The PDK used here is IHP SG13G2 with a modified .lib file: the timing, capacitance and power values were changed, while the .lef, .gds and wire RC files are unchanged. All results below are for the modified .lib, and differ from what the original PDK gives.

### src/rtl/inference_scheduler.sv
// Round-robin scheduler sharing one inference pipeline between NUM_REQ requesters.
// One inference in flight at a time, guarded by a watchdog, with a valid/ready response port.
module inference_scheduler #(
    parameter int unsigned NUM_REQ        = 4,
    parameter int unsigned ID_WIDTH       = 2,
    parameter int unsigned NUM_INPUTS     = 9,
    parameter int unsigned OL_NEURONS     = 3,
    parameter int unsigned FP_WIDTH       = 8,
    parameter int unsigned TIMEOUT_CYCLES = 255
) (
    input  logic                                   CLK,
    input  logic                                   RST,
    input  logic [NUM_REQ-1:0]                     REQ_VALID,
    output logic [NUM_REQ-1:0]                     REQ_READY,
    input  logic [NUM_REQ*NUM_INPUTS*FP_WIDTH-1:0] REQ_VALUES,
    input  logic                                   CFG_BUSY,
    output logic [NUM_INPUTS*FP_WIDTH-1:0]         NET_VALUES_IN,
    output logic                                   NET_VALID_IN,
    input  logic [OL_NEURONS*FP_WIDTH-1:0]         NET_VALUES_OUT,
    input  logic                                   NET_VALID_OUT,
    input  logic                                   NET_OVERFLOW,
    output logic                                   RESP_VALID,
    input  logic                                   RESP_READY,
    output logic [ID_WIDTH-1:0]                    RESP_ID,
    output logic [OL_NEURONS*FP_WIDTH-1:0]         RESP_VALUES,
    output logic                                   RESP_OVERFLOW,
    output logic                                   RESP_TIMEOUT,
    output logic                                   BUSY,
    output logic                                   STRAY
);

    localparam int unsigned VEC_W = NUM_INPUTS * FP_WIDTH;
    localparam int unsigned RES_W = OL_NEURONS * FP_WIDTH;
    // Counter only has to reach TIMEOUT_CYCLES-1.
    localparam int unsigned CNT_W = (TIMEOUT_CYCLES > 1) ? $clog2(TIMEOUT_CYCLES) : 1;

    typedef enum logic [1:0] {StIdle, StDispatch, StWait, StRespond} state_e;

    state_e              state_q, state_d;
    logic [ID_WIDTH-1:0] rr_ptr_q, rr_ptr_d;
    logic [CNT_W-1:0]    cnt_q, cnt_d;
    logic                ovf_q, ovf_d;
    logic [VEC_W-1:0]    vec_q, vec_d;
    logic [ID_WIDTH-1:0] id_q, id_d;
    logic [RES_W-1:0]    res_q, res_d;
    logic                tmo_q, tmo_d;
    logic                stray_q, stray_d;

    logic                gnt_found;
    logic [ID_WIDTH-1:0] gnt_id;

    always_comb begin
        int unsigned idx;
        idx       = 0;
        gnt_found = 1'b0;
        gnt_id    = '0;
        for (int unsigned k = 0; k < NUM_REQ; k++) begin
            idx = (int'(rr_ptr_q) + k) % NUM_REQ;
            if (!gnt_found && REQ_VALID[idx]) begin
                gnt_found = 1'b1;
                gnt_id    = ID_WIDTH'(idx);
            end
        end
    end

    always_comb begin
        state_d   = state_q;
        rr_ptr_d  = rr_ptr_q;
        cnt_d     = cnt_q;
        ovf_d     = ovf_q;
        vec_d     = vec_q;
        id_d      = id_q;
        res_d     = res_q;
        tmo_d     = tmo_q;
        stray_d   = stray_q | (NET_VALID_OUT && (state_q != StWait));
        REQ_READY = '0;

        unique case (state_q)
            StIdle: begin
                if (!RST && gnt_found && !CFG_BUSY) begin
                    REQ_READY = NUM_REQ'(1) << gnt_id;
                    vec_d     = REQ_VALUES[int'(gnt_id)*VEC_W +: VEC_W];
                    id_d      = gnt_id;
                    state_d   = StDispatch;
                end
            end
            StDispatch: begin
                cnt_d   = '0;
                ovf_d   = 1'b0;
                state_d = StWait;
            end
            StWait: begin
                cnt_d = cnt_q + CNT_W'(1);
                ovf_d = ovf_q | NET_OVERFLOW;
                // A result arriving on the expiry cycle still counts as a success.
                if (NET_VALID_OUT) begin
                    res_d   = NET_VALUES_OUT;
                    tmo_d   = 1'b0;
                    state_d = StRespond;
                end else if (cnt_q == CNT_W'(TIMEOUT_CYCLES - 1)) begin
                    res_d   = '0;
                    tmo_d   = 1'b1;
                    state_d = StRespond;
                end
            end
            StRespond: begin
                if (RESP_READY) begin
                    rr_ptr_d = (id_q == ID_WIDTH'(NUM_REQ - 1)) ? '0 : id_q + ID_WIDTH'(1);
                    state_d  = StIdle;
                end
            end
            default: state_d = StIdle;
        endcase
    end

    always_ff @(posedge CLK or posedge RST) begin
        if (RST) begin
            state_q  <= StIdle;
            rr_ptr_q <= '0;
            cnt_q    <= '0;
            ovf_q    <= 1'b0;
            vec_q    <= '0;
            id_q     <= '0;
            res_q    <= '0;
            tmo_q    <= 1'b0;
            stray_q  <= 1'b0;
        end else begin
            state_q  <= state_d;
            rr_ptr_q <= rr_ptr_d;
            cnt_q    <= cnt_d;
            ovf_q    <= ovf_d;
            vec_q    <= vec_d;
            id_q     <= id_d;
            res_q    <= res_d;
            tmo_q    <= tmo_d;
            stray_q  <= stray_d;
        end
    end

    assign NET_VALUES_IN = vec_q;
    assign NET_VALID_IN  = (state_q == StDispatch);
    assign RESP_VALID    = (state_q == StRespond);
    assign RESP_ID       = id_q;
    assign RESP_VALUES   = res_q;
    assign RESP_OVERFLOW = ovf_q;
    assign RESP_TIMEOUT  = tmo_q;
    assign BUSY          = (state_q != StIdle);
    assign STRAY         = stray_q;

endmodule

### config.mk
export PLATFORM = ihp-sg13g2
export DESIGN_NAME = inference_scheduler
export DESIGN_NICKNAME = d
export VERILOG_FILES = /design/src/rtl/inference_scheduler.sv
export SDC_FILE = /design/constraint.sdc
export NUM_CORES = 1
export LEC_CHECK = 0
export ABC_CLOCK_PERIOD_IN_PS = 11540
export BUFFER_PORTS_ARGS = -buffer_cell sg13g2_buf_2
export CORE_MARGIN = 18
export CORE_UTILIZATION = 51
export DETAILED_ROUTE_END_ITERATION = 12
export LIB_FILES = /design/modified/sg13g2_stdcell_typ_1p20V_25C.lib
export PLACE_DENSITY = 0.93
export SYNTH_ARGS = -nofsm -noshare
export SYNTH_HDL_FRONTEND = slang
export SYNTH_SLANG_ARGS = --single-unit
### constraint.sdc
create_clock -name CLK -period 11.54 [get_ports CLK]
set_clock_uncertainty 0.2 [all_clocks]
set_input_delay 0.577 -clock CLK [delete_from_list [all_inputs] [get_ports CLK]]
set_output_delay 0.577 -clock CLK [all_outputs]
set_load 0.005 [all_outputs]
### ihp-sg13g2_excerpts/config.mk
# Excerpt of ihp-sg13g2/config.mk
# The design's config.mk overrides what is set with ?=.
export DONT_USE_CELLS += \
sg13g2_lgcp_1 \
sg13g2_sighold \
sg13g2_slgcp_1 \
sg13g2_dfrbp_2
export CORE_MARGIN ?= 17.5
export PLACE_DENSITY ?= 0.65
export MIN_ROUTING_LAYER    ?= Metal2
export MAX_ROUTING_LAYER    ?= Metal5
### ihp-sg13g2_excerpts/tech.lef
# Excerpt of ihp-sg13g2/lef/sg13g2_tech.lef
LAYER Metal1
  TYPE ROUTING ;
  DIRECTION HORIZONTAL ;
  PITCH 0.42 ;
  WIDTH 0.16 ;
END Metal1
LAYER Metal2
  TYPE ROUTING ;
  DIRECTION VERTICAL ;
  PITCH 0.48 ;
  WIDTH 0.20 ;
END Metal2
LAYER Metal3
  TYPE ROUTING ;
  DIRECTION HORIZONTAL ;
  PITCH 0.42 ;
  WIDTH 0.20 ;
END Metal3
LAYER Metal4
  TYPE ROUTING ;
  DIRECTION VERTICAL ;
  PITCH 0.48 ;
  WIDTH 0.20 ;
END Metal4
LAYER Metal5
  TYPE ROUTING ;
  DIRECTION HORIZONTAL ;
  PITCH 0.42 ;
  WIDTH 0.20 ;
END Metal5
# Excerpt of ihp-sg13g2/lef/sg13g2_stdcell.lef
SITE CoreSite
  CLASS CORE ;
  SIZE 0.48 BY 3.78 ;
END CoreSite
### ihp-sg13g2_excerpts/setRC.tcl
# Excerpt of ihp-sg13g2/setRC.tcl
# Resistance in kohm and capacitance in pF, per um of wire. Final timing uses extracted values instead.
set_layer_rc -layer Metal2 -resistance 2.53519E-03 -capacitance 1.69121E-04
set_layer_rc -layer Metal3 -resistance 1.54329E-03 -capacitance 1.82832E-04
set_layer_rc -layer Metal4 -resistance 6.31424E-04 -capacitance 1.66454E-04
set_layer_rc -layer Metal5 -resistance 6.84051E-04 -capacitance 8.57431E-05
set_wire_rc -signal -resistance 2.07259E-03 -capacitance 1.73072E-04
set_wire_rc -clock -resistance 2.48603E-03 -capacitance 1.44812E-04
### ihp-sg13g2_excerpts/modified/cells.lib
/* modified .lib (not the original values) */
/* Excerpt of the modified library that the flow read. Cells: for some kinds of gate, the type with
   the most total area after synthesis (run 1). Some cells of the worst setup path after synthesis
   (run 1) are included. Delay tables are given for some arcs of that path, cut to the rows and
   columns near its slews and loads. Of an arc's conditions, only those that set its delay on the
   path are kept. The other tables are samples, cut to their first index points. Other cells,
   attributes and tables are omitted. */
/* /design/modified/sg13g2_stdcell_typ_1p20V_25C.lib (modified) */
library (sg13g2_stdcell_typ_1p20V_25C) {
  delay_model : table_lookup;
  capacitive_load_unit (1,pf);
  leakage_power_unit : "1pW";
  time_unit : "1ns";
  voltage_unit : "1V";
  nom_voltage : 1.2;
  power_lut_template (POWER_7x7ds1) {
    variable_1 : input_transition_time;
    variable_2 : total_output_net_capacitance;
  }
  lu_table_template (TIMING_DELAY_7x7ds1) {
    variable_1 : input_net_transition;
    variable_2 : total_output_net_capacitance;
  }
  power_lut_template (passive_POWER_7x1ds1) {
    variable_1 : input_transition_time;
  }
  cell (sg13g2_a21o_1) {
    area : 12.7008;
    pin (X) {
      direction : "output";
      function : "((A1*A2)+B1)";
      timing () {
        related_pin : "A2";
        timing_sense : positive_unate;
        timing_type : combinational;
        when : "!B1";
        cell_rise (TIMING_DELAY_7x7ds1) {
          index_1 ("0.0186, 0.0966");
          index_2 ("0.001, 0.0234");
          values ( \
            "0.173616, 0.31832", \
            "0.241718, 0.38729" \
          );
        }
      }
    }
    pin (A1) {
      direction : "input";
      capacitance : 0.002473;
      rise_capacitance : 0.00246608;
      fall_capacitance : 0.00247992;
    }
    pin (A2) {
      direction : "input";
      capacitance : 0.00255468;
      rise_capacitance : 0.00259476;
      fall_capacitance : 0.00251458;
    }
    pin (B1) {
      direction : "input";
      capacitance : 0.00239478;
      rise_capacitance : 0.00245332;
      fall_capacitance : 0.00233625;
    }
  }
  cell (sg13g2_a221oi_1) {
    area : 14.5152;
    cell_leakage_power : 162.592;
    pin (Y) {
      direction : "output";
      function : "!((A1*A2)+(B1*B2)+C1)";
      internal_power () {
        related_pin : "C1";
        rise_power (POWER_7x7ds1) {
          index_1 ("0.0186, 0.0966, 0.174");
          index_2 ("0.001, 0.0234");
          values ( \
            "0.00462877, 0.00501686", \
            "0.0044508, 0.00472003", \
            "0.00461798, 0.00472618" \
          );
        }
      }
    }
    pin (A1) {
      direction : "input";
      capacitance : 0.00269956;
      rise_capacitance : 0.00267654;
      fall_capacitance : 0.00272258;
    }
    pin (A2) {
      direction : "input";
      capacitance : 0.00273225;
      rise_capacitance : 0.00277619;
      fall_capacitance : 0.00268831;
    }
    pin (B1) {
      direction : "input";
      capacitance : 0.00266132;
      rise_capacitance : 0.00265375;
      fall_capacitance : 0.00266889;
    }
    pin (B2) {
      direction : "input";
      capacitance : 0.00274874;
      rise_capacitance : 0.00280758;
      fall_capacitance : 0.00268991;
    }
    pin (C1) {
      direction : "input";
      capacitance : 0.00259887;
      rise_capacitance : 0.00266937;
      fall_capacitance : 0.00252837;
    }
  }
  cell (sg13g2_and2_1) {
    area : 9.072;
    cell_leakage_power : 121.097;
    pin (X) {
      direction : "output";
      function : "(A*B)";
      timing () {
        related_pin : "A";
        timing_sense : positive_unate;
        timing_type : combinational;
        cell_rise (TIMING_DELAY_7x7ds1) {
          index_1 ("0.0186, 0.0966, 0.174");
          index_2 ("0.001, 0.0234, 0.039");
          values ( \
            "0.0755791, 0.153993, 0.203815", \
            "0.112275, 0.191799, 0.241534", \
            "0.136357, 0.216822, 0.266815" \
          );
        }
      }
    }
    pin (A) {
      direction : "input";
      capacitance : 0.00294937;
      rise_capacitance : 0.00295147;
      fall_capacitance : 0.00294726;
    }
    pin (B) {
      direction : "input";
      capacitance : 0.0029419;
      rise_capacitance : 0.00300382;
      fall_capacitance : 0.00287998;
    }
  }
  cell (sg13g2_buf_1) {
    area : 7.2576;
    cell_leakage_power : 100.388;
    pin (X) {
      direction : "output";
      function : "A";
      timing () {
        related_pin : "A";
        timing_sense : positive_unate;
        timing_type : combinational;
        cell_rise (TIMING_DELAY_7x7ds1) {
          index_1 ("0.0186, 0.0966, 0.174");
          index_2 ("0.001, 0.0234, 0.039");
          values ( \
            "0.052683, 0.122234, 0.168424", \
            "0.0879528, 0.158182, 0.204448", \
            "0.110015, 0.181026, 0.227204" \
          );
        }
      }
    }
    pin (A) {
      direction : "input";
      capacitance : 0.00239919;
      rise_capacitance : 0.00243029;
      fall_capacitance : 0.00236809;
    }
  }
  cell (sg13g2_buf_2) {
    area : 9.072;
    pin (X) {
      direction : "output";
      function : "A";
      timing () {
        related_pin : "A";
        timing_sense : positive_unate;
        timing_type : combinational;
        cell_rise (TIMING_DELAY_7x7ds1) {
          index_1 ("0.0186, 0.0966, 0.174");
          index_2 ("0.001, 0.0468, 0.078");
          values ( \
            "0.0594324, 0.133774, 0.180165", \
            "0.0991189, 0.174606, 0.220946", \
            "0.124797, 0.201855, 0.248266" \
          );
        }
        cell_fall (TIMING_DELAY_7x7ds1) {
          index_1 ("0.0186, 0.0966, 0.174");
          index_2 ("0.001, 0.0468");
          values ( \
            "0.0647106, 0.129922", \
            "0.103168, 0.169758", \
            "0.128453, 0.197061" \
          );
        }
      }
    }
    pin (A) {
      direction : "input";
      capacitance : 0.00277642;
      rise_capacitance : 0.00282278;
      fall_capacitance : 0.00273005;
    }
  }
  cell (sg13g2_dfrbpq_1) {
    area : 48.9888;
    cell_leakage_power : 556.462;
    pin (Q) {
      direction : "output";
      function : "IQ";
      timing () {
        related_pin : "CLK";
        timing_sense : non_unate;
        timing_type : rising_edge;
        cell_rise (TIMING_DELAY_7x7ds1) {
          index_1 ("0.0186, 0.0966");
          index_2 ("0.001, 0.0234");
          values ( \
            "0.200079, 0.283592", \
            "0.24817, 0.332419" \
          );
        }
      }
    }
    pin (CLK) {
      direction : "input";
      capacitance : 0.00360058;
      rise_capacitance : 0.00386016;
      fall_capacitance : 0.00329775;
      internal_power () {
        rise_power (passive_POWER_7x1ds1) {
          index_1 ("0.0186, 0.0966");
          values ( \
            "0.0111573, 0.0107671" \
          );
        }
      }
    }
    pin (D) {
      direction : "input";
      capacitance : 0.00184551;
      rise_capacitance : 0.00183239;
      fall_capacitance : 0.00185864;
    }
    pin (RESET_B) {
      direction : "input";
      capacitance : 0.00661266;
      rise_capacitance : 0.00662557;
      fall_capacitance : 0.00660189;
    }
    ff (IQ,IQN) {
      clear : "RESET_B'";
      clocked_on : "CLK";
      next_state : "D";
    }
  }
  cell (sg13g2_inv_1) {
    area : 5.4432;
    cell_leakage_power : 56.7029;
    pin (Y) {
      direction : "output";
      function : "!(A)";
      timing () {
        related_pin : "A";
        timing_sense : negative_unate;
        timing_type : combinational;
        cell_rise (TIMING_DELAY_7x7ds1) {
          index_1 ("0.0186, 0.0966, 0.174");
          index_2 ("0.001, 0.0234, 0.039");
          values ( \
            "0.027968, 0.11546, 0.174266", \
            "0.0541734, 0.173235, 0.234385", \
            "0.0672646, 0.219001, 0.287282" \
          );
        }
      }
    }
    pin (A) {
      direction : "input";
      capacitance : 0.00295347;
      rise_capacitance : 0.00300678;
      fall_capacitance : 0.00290018;
    }
  }
  cell (sg13g2_mux2_1) {
    area : 18.144;
    cell_leakage_power : 216.778;
    pin (X) {
      direction : "output";
      function : "(!S*A0)+(S*A1)";
      timing () {
        related_pin : "A0";
        timing_sense : positive_unate;
        timing_type : combinational;
        cell_rise (TIMING_DELAY_7x7ds1) {
          index_1 ("0.0186, 0.0966, 0.174");
          index_2 ("0.001, 0.0234, 0.039");
          values ( \
            "0.101091, 0.191455, 0.248255", \
            "0.146533, 0.237323, 0.294246", \
            "0.177456, 0.269389, 0.326495" \
          );
        }
      }
      internal_power () {
        related_pin : "S";
        rise_power (POWER_7x7ds1) {
          index_1 ("0.0186, 0.0966, 0.174");
          index_2 ("0.001, 0.0234, 0.039");
          values ( \
            "0.00953061, 0.00993024, 0.00995911", \
            "0.0094347, 0.00981407, 0.00987539", \
            "0.00940194, 0.00970697, 0.00977165" \
          );
        }
      }
    }
    pin (A0) {
      direction : "input";
      capacitance : 0.00325324;
      rise_capacitance : 0.00330292;
      fall_capacitance : 0.00320355;
    }
    pin (A1) {
      direction : "input";
      capacitance : 0.00337499;
      rise_capacitance : 0.00342447;
      fall_capacitance : 0.00332551;
    }
    pin (S) {
      direction : "input";
      capacitance : 0.00590886;
      rise_capacitance : 0.00596301;
      fall_capacitance : 0.00585472;
    }
  }
  cell (sg13g2_nand2b_1) {
    area : 9.072;
    pin (Y) {
      direction : "output";
      function : "!(!A_N*B)";
      timing () {
        related_pin : "B";
        timing_sense : negative_unate;
        timing_type : combinational;
        cell_rise (TIMING_DELAY_7x7ds1) {
          index_1 ("0.0186, 0.0966");
          index_2 ("0.001, 0.0234, 0.039");
          values ( \
            "0.0538828, 0.186404, 0.275857", \
            "0.107819, 0.275686, 0.367362" \
          );
        }
      }
    }
    pin (A_N) {
      direction : "input";
      capacitance : 0.00271304;
      rise_capacitance : 0.00274924;
      fall_capacitance : 0.00267683;
    }
    pin (B) {
      direction : "input";
      capacitance : 0.0036607;
      rise_capacitance : 0.00380389;
      fall_capacitance : 0.00351752;
    }
  }
  cell (sg13g2_nand3b_1) {
    area : 12.7008;
    cell_leakage_power : 176.226;
    pin (Y) {
      direction : "output";
      function : "!(!A_N*B*C)";
    }
    pin (A_N) {
      direction : "input";
      capacitance : 0.0026893;
      rise_capacitance : 0.00272555;
      fall_capacitance : 0.00265303;
    }
    pin (B) {
      direction : "input";
      capacitance : 0.00359744;
      rise_capacitance : 0.00372534;
      fall_capacitance : 0.00346953;
    }
    pin (C) {
      direction : "input";
      capacitance : 0.00361771;
      rise_capacitance : 0.00376449;
      fall_capacitance : 0.00347092;
    }
  }
  cell (sg13g2_nor2_1) {
    area : 7.2576;
    cell_leakage_power : 72.9727;
    pin (Y) {
      direction : "output";
      function : "!(A+B)";
    }
    pin (A) {
      direction : "input";
      capacitance : 0.00389207;
      rise_capacitance : 0.00385559;
      fall_capacitance : 0.00392855;
    }
    pin (B) {
      direction : "input";
      capacitance : 0.0037364;
      rise_capacitance : 0.00383075;
      fall_capacitance : 0.00364204;
    }
  }
  cell (sg13g2_nor3_1) {
    area : 9.072;
    pin (Y) {
      direction : "output";
      function : "!(A+B+C)";
      timing () {
        related_pin : "A";
        timing_sense : negative_unate;
        timing_type : combinational;
        cell_rise (TIMING_DELAY_7x7ds1) {
          index_1 ("0.0966, 0.174, 0.3294");
          index_2 ("0.001, 0.0234");
          values ( \
            "0.206727, 0.612028", \
            "0.238099, 0.65586", \
            "0.280031, 0.73532" \
          );
        }
      }
    }
    pin (A) {
      direction : "input";
      capacitance : 0.00385405;
      rise_capacitance : 0.00380177;
      fall_capacitance : 0.00390633;
    }
    pin (B) {
      direction : "input";
      capacitance : 0.00386849;
      rise_capacitance : 0.00385619;
      fall_capacitance : 0.00388081;
    }
    pin (C) {
      direction : "input";
      capacitance : 0.00371041;
      rise_capacitance : 0.00380951;
      fall_capacitance : 0.00361132;
    }
  }
  cell (sg13g2_o21ai_1) {
    area : 9.072;
    cell_leakage_power : 145.636;
    pin (Y) {
      direction : "output";
      function : "!((A1+A2)*B1)";
      timing () {
        related_pin : "A1";
        timing_sense : negative_unate;
        timing_type : combinational;
        cell_rise (TIMING_DELAY_7x7ds1) {
          index_1 ("0.0186, 0.0966");
          index_2 ("0.001, 0.0234");
          values ( \
            "0.0835519, 0.279534", \
            "0.119185, 0.32004" \
          );
        }
      }
    }
    pin (A1) {
      direction : "input";
      capacitance : 0.00380985;
      rise_capacitance : 0.00391452;
      fall_capacitance : 0.00370518;
    }
    pin (A2) {
      direction : "input";
      capacitance : 0.00377488;
      rise_capacitance : 0.00398612;
      fall_capacitance : 0.00356364;
    }
    pin (B1) {
      direction : "input";
      capacitance : 0.00362688;
      rise_capacitance : 0.00372857;
      fall_capacitance : 0.00352519;
    }
  }
  cell (sg13g2_or2_1) {
    area : 9.072;
    cell_leakage_power : 158.555;
    pin (X) {
      direction : "output";
      function : "(A+B)";
      timing () {
        related_pin : "A";
        timing_sense : positive_unate;
        timing_type : combinational;
        cell_rise (TIMING_DELAY_7x7ds1) {
          index_1 ("0.0186, 0.0966");
          index_2 ("0.001, 0.0234, 0.039");
          values ( \
            "0.0687674, 0.149256, 0.202244", \
            "0.114107, 0.195234, 0.248287" \
          );
        }
      }
    }
    pin (A) {
      direction : "input";
      capacitance : 0.00328344;
      rise_capacitance : 0.00327087;
      fall_capacitance : 0.00329599;
    }
    pin (B) {
      direction : "input";
      capacitance : 0.00305517;
      rise_capacitance : 0.00312412;
      fall_capacitance : 0.00298621;
    }
  }
  cell (sg13g2_xor2_1) {
    area : 14.5152;
    cell_leakage_power : 340.063;
    pin (X) {
      direction : "output";
      function : "(A^B)";
      timing () {
        related_pin : "A";
        timing_sense : non_unate;
        timing_type : combinational;
        cell_rise (TIMING_DELAY_7x7ds1) {
          index_1 ("0.0186, 0.0966");
          index_2 ("0.001, 0.0234");
          values ( \
            "0.0833912, 0.270747", \
            "0.124022, 0.317749" \
          );
        }
      }
    }
    pin (A) {
      direction : "input";
      capacitance : 0.00804338;
      rise_capacitance : 0.00813911;
      fall_capacitance : 0.00794763;
    }
    pin (B) {
      direction : "input";
      capacitance : 0.00718985;
      rise_capacitance : 0.00730348;
      fall_capacitance : 0.00707623;
    }
  }
}
(results with the modified .lib)
; Yosys cells after proc, flatten, opt, wreduce, memory -nomap -nowiden
; Cells that the tools add are included.
[totals]
wordCells = 81
n_memories = 0
ff_bits = 113
out_inout_bits = 108
ramBits = 0
latchBits = 0
rom_bits = 0
[classes]
addsub = 5
n_bitwise = 2
order_cmp = 4
n_eq_ne = 9
n_reduce_logical = 19
n_shift = 2
div = 0
muxes = 30
multipliers = 1
[op_table]
columns = cell, n
row1 = 288-bit by 10-bit variable part select with 72-bit output, 1
row2 = 24-bit two-way mux, 2
row3 = 2-bit two-way mux, 9
row4 = 8-bit one-hot mux with 2 select lines, 1
row5 = "2-bit by 3-bit less-than comparator with 1-bit output, second input constant", 4
row6 = 1-bit two-way mux, 10
row7 = "8-bit by 1-bit adder with 8-bit output, second input constant", 1
row8 = 1-bit binary-select mux with 2-bit select, 4
row9 = "8-bit equality test, second input constant", 1
row10 = 4-bit two-way mux, 2
row11 = 2-bit one-hot mux with 4 select lines, 1
row12 = "2-bit equality test, second input constant", 3
row13 = 1-bit logical AND, 6
row14 = "2-bit by 4-bit multiplier with 6-bit output, second input constant", 1
row15 = 2-bit AND reduction, 3
row16 = 2-bit nonzero test, 3
row17 = 1-bit zero test, 5
row18 = "2-bit by 1-bit adder with 2-bit output, second input constant", 2
row19 = "2-bit adder, second input constant", 2
row20 = "2-bit != test, second input constant", 2
row21 = "1-bit by 2-bit << shifter with 4-bit output, first input constant", 1
row22 = "3-bit != test, second input constant", 1
row23 = 3-bit AND reduction, 1
row24 = "2-bit by 1-bit equality test with 1-bit output, second input constant", 1
row25 = other kinds (4), 5

; Depth between registers and ports, before layout
; Gate-level depths: netlist (run 1).
[depth]
ltp_word = 16
ltp_mapped = 9
ltp_nobuf = 5

; Least setup slack after synthesis (run 1)
; OpenSTA, ideal clock, no wires.
[synth_timing]
path_kind = in2out
start = input REQ_VALID[0]
end = output REQ_READY[3]
stages = 8
t_arrival_ns = 1.911
setup_slack_ns = 8.852
t_required_ns = 10.763
n_path_buf = 4
path_cell_list = buf_2 > nand2b_1 > a21o_1 > buf_1 > buf_1 > buf_2 > nand2b_1 > nor3_1
[synth_via]
elab_chain_len = 16
word_cells_on_any_way = 27
cone_classes = shift (1) / mux (18) / reduce/logical (8)
[synth_rtl]
columns = item, line_no
row1 = from (decl), 13  ; input logic [NUM_REQ-1:0] REQ_VALID,
row2 = 1-bit binary-select mux with 2-bit select, 59  ; if (!gnt_found && REQ_VALID[idx]) begin
row3 = 1-bit two-way mux (implied by the code), 59
row4 = 1-bit two-way mux, 59
row5 = 1-bit zero test, 59
row6 = 1-bit logical AND, 59
row7 = 1-bit two-way mux, 59
row8 = 1-bit zero test, 59
row9 = 1-bit logical AND, 59
row10 = 1-bit two-way mux, 59
row11 = 1-bit zero test, 59
row12 = 1-bit logical AND, 59
row13 = 1-bit two-way mux, 59
row14 = 1-bit logical AND (2 in series), 80  ; if (!RST && gnt_found && !CFG_BUSY) begin
row15 = 4-bit two-way mux *, 80
row16 = 4-bit two-way mux *, 78  ; unique case (state_q)
row17 = to (decl), 14  ; output logic [NUM_REQ-1:0] REQ_READY,
; Mark *: on every way between the ends. The rest lies on a longest branch, timed or not. The select of a mux whose other input is x is not followed.

; Worst setup path after layout (run 1)
[layout_timing]
start = register rr_ptr_q[1]
end = output REQ_READY[3]
[layout_via]
elab_chain_len = 16
word_cells_on_any_way = 30
cone_classes = add/sub (3) / shift (1) / mux (18) / reduce/logical (8)
[layout_rtl]
columns = item, line_no
row1 = from (decl), 40  ; logic [ID_WIDTH-1:0] rr_ptr_q, rr_ptr_d;
row2 = from (signal assigned), 129  ; rr_ptr_q <= rr_ptr_d;
row3 = "parallel branches: the longest is 14 deep, another holds 2-bit by 1-bit adder with 2-bit output", --
row4 = 4-bit two-way mux *, 80
row5 = 4-bit two-way mux *, 78
; Every way passes the cells marked *. The select of a mux whose other input is x is not followed.

; The excerpt's cells in the synthesized netlist (run 1)
[synth_cells_by_type]
columns = cell, n, area_um2
row1 = dfrbpq_1, 113, 5535.7
row2 = mux2_1, 74, 1342.7
row3 = a221oi_1, 76, 1103.2
row4 = o21ai_1, 95, 861.8
row5 = nand3b_1, 65, 825.6
row6 = inv_1, 108, 587.9
row7 = buf_1, 51, 370.1
row8 = buf_2, 34, 308.4
row9 = nand2b_1, 8, 72.6
row10 = nor2_1, 8, 58.1
row11 = nor3_1, 6, 54.4
row12 = a21o_1, 3, 38.1
row13 = and2_1, 4, 36.3
row14 = or2_1, 2, 18.1
row15 = xor2_1, 1, 14.5
row16 = other types (13), 143, 1567.6
row17 = total, 791, 12795.1

; Slew, load and delay along the worst setup path after synthesis (run 1)
; OpenSTA, ideal clock, no wires.
[synth_path_start]
path_kind = in2out
input_arrival_ns = 0.5770
[synth_arcs]
columns = cell, pins, edge_in_out, input_slew_ns, fanout, load_pF, cell_delay_ns
row1 = buf_2, A to X, fall to fall, 0.0000, 7, 0.0232, 0.0870
row2 = nand2b_1, B to Y, fall to rise, 0.0503, 2, 0.0054, 0.1048
row3 = a21o_1, A2 to X, rise to rise, 0.0873, 1, 0.0024, 0.2429
row4 = buf_1, A to X, rise to rise, 0.0559, 2, 0.0049, 0.0816
row5 = buf_1, A to X, rise to rise, 0.0334, 10, 0.0327, 0.1567
row6 = buf_2, A to X, rise to rise, 0.1498, 10, 0.0373, 0.1775
row7 = nand2b_1, B to Y, rise to fall, 0.0932, 2, 0.0076, 0.1885
row8 = nor3_1, A to Y, fall to rise, 0.1324, 1, 0.0050, 0.2946
[synth_capture]
t_arrival_ns = 1.9107
t_required_ns = 10.7630
setup_slack_ns = 8.8523

(results with the modified .lib)
==> impl_metrics.yaml, run 1 <==
outcome:
  outcome: "finished, violations left"
  violations: "max-fanout violations"
clock_network:
  cts_root_buf: "buf_8"
  cts_buffers: 49
  cts_sinks: 113
  cts_tree: "built"
  clk_latency_ns: 0.40
  cts_max_level: 5
  clk_pin_slew_ns: 0.03
  cts_resized: 0
  clock_path_buffers: 3
  cts_hold_buf: 0
  cts_setup_buffers: 0
power:
  combinationalPowerShare_pct: 31.0
  ir_worst_vdd_mv: 1.61
  intPower_w: 0.00157
  p_total_w: 0.00219
  power_density_nw_per_um2: 118
  p_sw_share_pct: 28.2
  power_leakage_nw: 679
  pwr-share-seq_pct: 38.1
  p_clk_share_pct: 30.8
  switching_power_w: 0.000616
detailed_routing:
  antenna_left: 0
  totalWireLength_um: 44600
  vias: 8516
  drt_iter0_drc: 831
  firstDrtPassIters: 7
  wl_per_cell_um: 33.9
  drt-vias-per-instance: 6.47
  drc: 0
min_path:
  hold_end: "cnt_q[5]"
  hold_depth: 1
  hp-class: "reg -> reg"
  hold_start: "cnt_q[5]"
synthesis:
  synth-main-ff-cell: "dfrbpq_1"
  synthCells: 791
  synth_area_um2: 12800
  ys_warn_count: 1
  yosys.area.top_type: "dfrbpq_1"
  yosysMostFrequentCell: "dfrbpq_1"
  synth_common_cells: "113 x dfrbpq_1, 108 x inv_1, 96 x a22oi_1"
  synthDistinctLibCells: 28
  ys_seq_elements: 113
  netlist.area_leader.share_pct: 43.3
  synth_area_leaders: "dfrbpq_1 43%, mux2_1 10%, a221oi_1 8.6%"
  ys_seq_area_share_pct: 43.3
  syn_area_per_cell_um2: 16.2
  synth.net_count: 1113
sta:
  period_needed_ns: 3.73
  drv_fanout: 1
  final.setup.worst_slack_ns: 7.81
  slew-limit-headroom_pct: 47.3
  finalHoldViolations: 0
  max_freq_mhz: 268
  tightest_slew_ns: 1.32
  rsz0062_at_grt: "no"
  finalSetupViolations: 0
  final_max_slew_viol_count: 0
  finalSetupTns_ns: 0
  fin_crit_sh_pct: 32.3
placed_design:
  place_ws_ns: 7.56
  port-buffer-count: 429
  place.gp.congestion: 0.645
  place.detailed.hpwl_um: 35800
floorplanning:
  core_um2: 24500
  die_area_um2: 37800
  ios: 430
  initial_utilization_pct: 52.3
  rows: 41
  fp.dieW_um: 194
  nWellTaps: 0
  die_h_um: 194
setup_path:
  r2r_slack_ns: 7.86
  reg2reg_depth: 8
  cp_data_required_time_ns: 10.76
  critPathMaxFanout: 6
  path_class: "reg -> out"
  crit_arrival_ns: 2.96
  start_kind: "flip-flop"
  r2r-end: "NET_VALUES_IN[59]"
  cp-end-kind: "output port"
  r2r-start: "rr_ptr_q[1]"
  setup.worst_path.start: "rr_ptr_q[1]"
layout:
  diodes: 0
  regArea_um2: 5540
  drive_gt1_share_pct: 37.7
  multiInputGateArea_um2: 5850
  fillers: 984
  nNetsFinal: 1626
  syn_to_final_growth_pct: 44.4
grt:
  grt_first_pass_wirelength_um: 64600
  grt_max_degree: 17
  grt_pass1_vias: 8442
  track_usage_pct: 15.1
  grt_overflow: 0
  antenna_found_initial: 0
flow_run:
  max_cap_violations: 0
worst max-delay path by stage:
stage / slack (ns) / cells after the start / endpoint
after global placement: 7.75 / 9 / NET_VALUES_IN[55]
after detailed placement: 7.56 / 9 / NET_VALUES_IN[59]
after global routing: 7.47 / 6 / REQ_READY[3]
after floorplan: 6.95 / 1 / NET_VALUES_IN[0]
after CTS: 7.81 / 6 / REQ_READY[3]
final: 7.81 / 6 / REQ_READY[3]
stage by stage:
step,util (%),instance area (µm²),instances,hold WS (ns)
3_5_place_dp,68.5,16800,1253,0.243
5_1_grt,75.5,18500,1317,0.263
2_1_floorplan,-,12800,791,0.213
3_3_place_gp,68.5,16800,1253,0.228
6_report,75.5,18500,1317,0.250
4_1_cts,75.5,18500,1317,0.250
layout by cell type (no fill, tap or decap):
master and n:
nor3_2 1, buf_4 15, nand2_1 14, xor2_1 1, dfrbpq_1 113, nand3b_1 65, nand3_1 7, buf_8 33
inv_2 1, nor2_1 8, mux2_2 1, mux2_1 74, a22oi_1 96, and2_1 4, nand2b_1 8, nor2b_1 5
inv_1 108, a21oi_1 9, or2_1 2, nand4_1 3, nand2b_2 1, buf_16 16, buf_2 429, o21ai_1 95
buf_1 123, a21o_1 3, nor3_1 6, a221oi_1 76
power by group through the flow:
stage               Sequential (W)  Clock [W]  Combinational [W]
CTS                       0.000832   0.000676           0.000671
global placement          0.000824          0           0.000635
floorplan                 0.000821          0           0.000399
finish                    0.000834   0.000674           0.000679
global route              0.000846   0.000699           0.000731
detailed placement        0.000829          0           0.000659
logic make-up after synthesis:
group	Yosys count	share of synthesized area, %
AO/OA/AOI/OAI	279	24.4
XOR/XNOR	1	0.113
buffers and inverters	199	11.1
flip-flops	113	43.3
multiplexers	75	10.6
AND/OR/NAND/NOR	124	10.5
critical path: stages, from the launching register on:
cell,delay (ns)
dfrbpq_1,0.31
nand2b_1,0.28
a21oi_1,0.20
a221oi_1,0.88
inv_1,0.36
nor3_1,0.36
buf_2,0.17
sequential cells by signal, summed over array words and instances (netlist names):
signal         count
RESP_ID            2
RESP_TIMEOUT       1
NET_VALUES_IN     72
state_q            2
RESP_VALUES       24
rr_ptr_q           2
cnt_q              8
STRAY              1
RESP_OVERFLOW      1
metal layers:
metal	routed length [µm]	part of all wire, %	GRT usage (%)
Metal5	57	0.13	0
Metal4	2990	6.7	0.976
Metal3	20400	46	24.3
Metal2	21200	48	36.7
final cells by class:
type                    instances  share of cell area (%)
multi-input cells             479                    31.6
flip-flops and latches        113                    29.9
repair buffers                552                    25.9
clock buffers                  64                    9.32
inverters                     109                    3.22
(Power assumes the default switching activity.)
==> run 2: changes to the inputs <==
==> config.mk (replaced) <==
export PLATFORM = ihp-sg13g2
export DESIGN_NAME = inference_scheduler
export DESIGN_NICKNAME = d
export VERILOG_FILES = /design/src/rtl/inference_scheduler.sv
export SDC_FILE = /design/constraint.sdc
export NUM_CORES = 1
export LEC_CHECK = 0
export ABC_CLOCK_PERIOD_IN_PS = 3700
export BUFFER_PORTS_ARGS = -buffer_cell sg13g2_buf_2
export CORE_MARGIN = 18
export CORE_UTILIZATION = 47
export DETAILED_ROUTE_END_ITERATION = 12
export LIB_FILES = /design/modified/sg13g2_stdcell_typ_1p20V_25C.lib
export PLACE_DENSITY = 0.87
export SYNTH_ARGS = -nofsm -noshare
export SYNTH_HDL_FRONTEND = slang
export SYNTH_SLANG_ARGS = --single-unit
==> constraint.sdc (replaced) <==
create_clock -name CLK -period 3.7 [get_ports CLK]
set_clock_uncertainty 0.2 [all_clocks]
set_input_delay 0.185 -clock CLK [delete_from_list [all_inputs] [get_ports CLK]]
set_output_delay 0.185 -clock CLK [all_outputs]
set_load 0.005 [all_outputs]
(results with the modified .lib)
==> run 2 against run 1 <==
Compared with the run above:
- the run still ends with max-fanout violations unresolved
- combinational power rose to 3.7 times the previous value
- sequential share of layout area is 3.2 points lower
- total power grew to 3.3 times the previous value
- cell count up 11%
- cell area up 12%
- routed wire length up 19%
- sequential cell count did not move
==> impl_metrics.yaml, run 2 (same netlist as run 1, synthesis figures left out) <==
setup_path:
  path_cells: "buf_2 -> nand2_2 -> a221oi_1 -> buf_1 -> buf_1 -> buf_2 -> buf_1 -> buf_2 -> o21ai_1 -> mux2_1 -> dlygate4sd3_1 -> a22oi_1 -> dlygate4sd3_1"
  critPathMaxFanout: 8
  path_buf_inv: 8
  slowest_stage: "dlygate4sd3_1"
  start_kind: "flip-flop"
  path_class: "reg -> reg"
  slowest_delay_ns: 0.47
  cp-end-kind: "flip-flop"
  crit_end: "NET_VALUES_IN[58]"
  crit_arrival_ns: 3.66
  setup.worst_path.start: "rr_ptr_q[1]"
  r2r-end: "NET_VALUES_IN[58]"
  r2r-start: "rr_ptr_q[1]"
  reg2reg_depth: 13
  r2r_slack_ns: 0.11
  cp_data_required_time_ns: 3.77
  critical_path_depth: 13
  crit_family: "buffers and inverters"
placed_design:
  place.detailed.hpwl_um: 34900
  place.gp.congestion: 0.648
  placedCellCount: 1268
  port-buffer-count: 429
  place_area_um2: 16900
layout:
  diodes: 0
  syn_to_final_growth_pct: 61.7
  nNetsFinal: 1770
  drive_gt1_share_pct: 35.0
  fillers: 960
  largest_register_ff_count: 72
  fin_cells: 1461
  fin_util_pct: 77.3
  multiInputGateArea_um2: 5860
  regArea_um2: 5540
  final_common_cell: "buf_2"
  design_area_um2: 20700
  final_cell_mix: "439 x buf_2, 132 x buf_1, 125 x dlygate4sd3_1"
sta:
  finalSetupViolations: 0
  finalHoldViolations: 0
  fin_crit_sh_pct: 97.0
  tightest_slew_ns: 0.558
  drv_fanout: 1
  final_max_slew_viol_count: 0
  period_needed_ns: 3.59
  slew-limit-headroom_pct: 77.7
  max_freq_mhz: 279
  whs_ns: 0.0158
detailed_routing:
  drc: 0
  antenna_left: 0
  drt-vias-per-instance: 6.72
  vias: 9823
  drt_iter0_drc: 1332
  wl_per_cell_um: 36.3
  totalWireLength_um: 53000
  firstDrtPassIters: 5
power:
  ir_worst_vdd_mv: 6.90
  p_clk_share_pct: 29.3
  power_leakage_nw: 744
  switching_power_w: 0.00207
  intPower_w: 0.00517
  pwr-share-seq_pct: 36.1
  p_total_w: 0.00725
  power_density_nw_per_um2: 350
  combinationalPowerShare_pct: 34.6
  p_sw_share_pct: 28.6
floorplanning:
  nWellTaps: 0
  die_area_um2: 40400
  core_um2: 26800
  die_h_um: 201
  ios: 430
  rows: 43
  initial_utilization_pct: 47.8
  fp.dieW_um: 201
grt:
  grt_first_pass_wirelength_um: 72600
  antenna_found_initial: 0
  track_usage_pct: 16.3
  grt_max_degree: 17
  grt_pass1_vias: 9277
  grt_overflow: 0
flow_run:
  max_cap_violations: 0
clock_network:
  clock_path_buffers: 3
  cts_max_level: 5
  clk_pin_slew_ns: 0.03
  cts_tree: "built"
  cts_buffers: 49
  clk_latency_ns: 0.41
  cts_root_buf: "buf_8"
  cts_sinks: 113
min_path:
  hold_start: "REQ_VALUES[102]"
  hp-class: "in -> reg"
outcome:
  violations: "max-fanout violations"
  outcome: "finished, violations left"
==> run 2: cell count changes in the layout (fill, tap and decap cells not counted), sizes merged <==
cell | before | now
dlygate4sd3 | 0 | 125
buf | 616 | 635
==> run 2: layer usage <==
layer / up-vias / track usage (%) / part of all wire, % / wire length (µm)
Metal4: 36 / 2.59 / 12 / 6170
Metal5: - / 0.114 / 0.39 / 207
Metal2: 4543 / 40.8 / 47 / 24900
Metal3: 915 / 23.9 / 41 / 21700
Metal1: 4329 / - / - / -
==> run 2: worst min-delay path by stage <==
| stage | to | slack [ns] | cells after the start |
|---|---|---|---|
| after global placement | STRAY | 0.23 | 1 |
| final | NET_VALUES_IN[30] | 0.02 | 4 |
| after global routing | NET_VALUES_IN[18] | 0.01 | 3 |
| after floorplan | RESP_VALUES[0] | 0.19 | 2 |
| after detailed placement | STRAY | 0.24 | 1 |
| after CTS | NET_VALUES_IN[0] | 0.0001 | 3 |
==> run 2: worst register-to-register path: cells and delay by family (launching register included) <==
kind                   cells  stage delay, ns
buffers and inverters      8            1.96
muxes                      1            0.16
AOI/OAI and AO/OA          3            0.71
and+or+nand+nor            1            0.14
DFF                        1            0.28
==> run 2: final cells by class <==
class / instances / area share, %
Sequential cell: 113 / 26.7
Timing Repair Buffer: 696 / 33.7
Multi-Input combinational cell: 479 / 28.3
Clock buffer: 64 / 8.32
Inverter: 109 / 2.88
==> run 2: what timing repair did <==
| action | 4_1_cts | 5_1_grt |
|---|---|---|
| hold endpoints to repair | 69 | 5 |
| hold buffers | 117 | 8 |
| gates resized for setup | 0 | 6 |
| endpoints found under the setup margin | 0 | 11 |
| setup buffers | 0 | 4 |
==> run 2: power by group through the flow <==
stage	clock [W]	combinational, W	sequential (W)
global placement	0	0.00200	0.00257
finish	0.00212	0.00251	0.00262
CTS	0.00210	0.00233	0.00258
floorplan	0	0.00125	0.00255
detailed placement	0	0.00206	0.00258
global route	0.00219	0.00267	0.00265
==> run 2: per-stage QoR <==
| stage | worst slack [ns] | setup TNS [ns] |
|---|---|---|
| floorplan | 1.24 | 0 |
| global placement | 0.736 | 0 |
| detailed placement | 0.594 | 0 |
| CTS | 0.0174 | 0 |
| global route | -0.0110 | -0.0110 |
| finish | 0.110 | 0 |
==> run 3: changes to the inputs <==
--- a/config.mk
+++ b/config.mk
@@ -11,6 +11,7 @@
 export CORE_UTILIZATION = 47
 export DETAILED_ROUTE_END_ITERATION = 12
 export LIB_FILES = /design/modified/sg13g2_stdcell_typ_1p20V_25C.lib
+export MAX_ROUTING_LAYER = Metal4
 export PLACE_DENSITY = 0.87
 export SYNTH_ARGS = -nofsm -noshare
 export SYNTH_HDL_FRONTEND = slang
(results with the modified .lib)
==> run 3 against run 2 <==
Compared with the run above:
- the flow still finishes with violations (max-fanout violations)
- cell area decreased by 0.52%
- sequential power about the same
- via count increased by 1.5%
- count of clock-buffer cells in the layout unchanged
- non-clock buffer count decreased by 7
- sequential share of layout area increased by 0.14 points
- fmax decreased by 0.64%
- critical path depth decreased by 1
- sequential cell count unchanged
==> impl_metrics.yaml, run 3 (same netlist as run 1, synthesis figures left out) <==
outcome:
  outcome: "finished, violations left"
  violations: "max-fanout violations"
setup_path:
  path_class: "reg -> reg"
  r2r-start: "rr_ptr_q[1]"
  start_kind: "flip-flop"
  cp-end-kind: "flip-flop"
  critPathMaxFanout: 8
  setup.worst_path.start: "rr_ptr_q[1]"
  cp_data_required_time_ns: 3.75
  crit_arrival_ns: 3.66
detailed_routing:
  drt_iter0_drc: 1410
  vias: 9974
  antenna_left: 0
  drc: 0
  metal3_length_um: 21900
  drt-vias-per-instance: 6.86
  metal4_length_um: 6910
  totalWireLength_um: 53600
  drt-metal2-wl_um: 24800
  firstDrtPassIters: 5
  wl_per_cell_um: 36.9
layout:
  syn_to_final_growth_pct: 60.9
  largest_register_ff_count: 72
  fin_util_pct: 76.9
  design_area_um2: 20600
  diodes: 0
  nNetsFinal: 1763
  regArea_um2: 5540
  multiInputGateArea_um2: 5860
  fillers: 969
  final_common_cell: "buf_2"
  final_cell_mix: "440 x buf_2, 130 x buf_1, 117 x dlygate4sd3_1"
  drive_gt1_share_pct: 35.4
grt:
  grt_pass1_vias: 9373
  grt_first_pass_wirelength_um: 73000
  antenna_found_initial: 0
  track_usage_pct: 22.6
  grt_max_degree: 17
  grt_overflow: 0
power:
  power_leakage_nw: 750
  p_clk_share_pct: 29.4
  intPower_w: 0.00517
  power_density_nw_per_um2: 353
  switching_power_w: 0.00210
  pwr-share-seq_pct: 36.1
  p_sw_share_pct: 28.9
  ir_worst_vdd_mv: 6.87
  combinationalPowerShare_pct: 34.6
clock_network:
  clock_path_buffers: 3
  cts_tree: "built"
  cts_max_level: 5
  cts_sinks: 113
  cts_root_buf: "buf_8"
  clk_latency_ns: 0.41
  clk_pin_slew_ns: 0.03
  cts_buffers: 49
sta:
  drv_fanout: 1
  finalHoldViolations: 0
  slew-limit-headroom_pct: 77.1
  fin_crit_sh_pct: 97.7
  finalSetupViolations: 0
  tightest_slew_ns: 0.573
  max_freq_mhz: 277
  period_needed_ns: 3.61
  finalSetupTns_ns: 0
  whs_ns: 0.0140
  final_max_slew_viol_count: 0
placed_design:
  place.gp.congestion: 0.821
  place.detailed.hpwl_um: 34900
  place_area_um2: 16900
  port-buffer-count: 429
floorplanning:
  rows: 43
  initial_utilization_pct: 47.8
  nWellTaps: 0
  die_h_um: 201
  die_area_um2: 40400
  fp.dieW_um: 201
  ios: 430
  core_um2: 26800
flow_run:
  max_cap_violations: 0
min_path:
  hold_start: "REQ_VALUES[102]"
  hp-class: "in -> reg"
[run 3: changes by cell type in the layout (fill, tap and decap cells not counted), sizes merged]
cell         change
buf              +1
dlygate4sd3      -8
[run 3: path summary, 6_finish.rpt]
check | end | slack (ns) | cells after the start
hold reg to reg | STRAY | 0.25 | 1
setup / recovery | NET_VALUES_IN[39] | 0.09 | 12
hold / removal | NET_VALUES_IN[30] | 0.01 | 4
min in group asynchronous | cnt_q[3] | 0.36 | 3
setup reg to reg | NET_VALUES_IN[39] | 0.09 | 12
max in group asynchronous | NET_VALUES_IN[65] | 1.92 | 6
[run 3: layer usage]
metal / vias to the layer above / share of wire [%] / track usage [%]
Metal5: - / 0 / -
Metal4: 0 / 13 / 2.75
Metal3: 985 / 41 / 23.8
Metal2: 4665 / 46 / 40.9
Metal1: 4324 / - / -
[run 3: area by class of cell]
cell class              count  share of cell area (%)
repair buffers            689                    33.4
multi-input cells         479                    28.5
flip-flops and latches    113                    26.9
clock buffers              64                    8.36
inverters                 109                    2.90
[run 3: power groups by stage]
stage          clock [W]  combinational [W]  sequential [W]
4_1_cts          0.00210            0.00233         0.00258
6_report         0.00213            0.00251         0.00262
5_1_grt          0.00220            0.00267         0.00265
3_3_place_gp           0            0.00200         0.00257
2_1_floorplan          0            0.00125         0.00255
3_5_place_dp           0            0.00206         0.00258
[run 3: critical path, stage by stage, from the launching register on]
cell and delay [ns]:
dfrbpq_1 0.28, buf_2 0.17, nand2_2 0.14, a221oi_1 0.40
buf_2 0.19, buf_1 0.17, buf_1 0.18, buf_1 0.24
o21ai_1 0.14, mux2_1 0.18, dlygate4sd3_1 0.42, a22oi_1 0.24
dlygate4sd3_1 0.50
[run 3: stage by stage]
stage | worst slack, ns | total power [W] | cells
after floorplan | 1.24 | 0.00379 | 791
after global placement | 0.736 | 0.00457 | 1268
after detailed placement | 0.594 | 0.00464 | 1268
after CTS | 0.0174 | 0.00702 | 1449
after global routing | -0.0132 | 0.00752 | 1454
final | 0.0867 | 0.00726 | 1454
[run 3: repair_timing]
item                                    in CTS  in global routing
hold endpoints to repair                    69                  0
setup buffers                                0                  5
endpoints found under the setup margin       0                 12
gates resized for setup                      0                 10
hold buffers                               117                  0
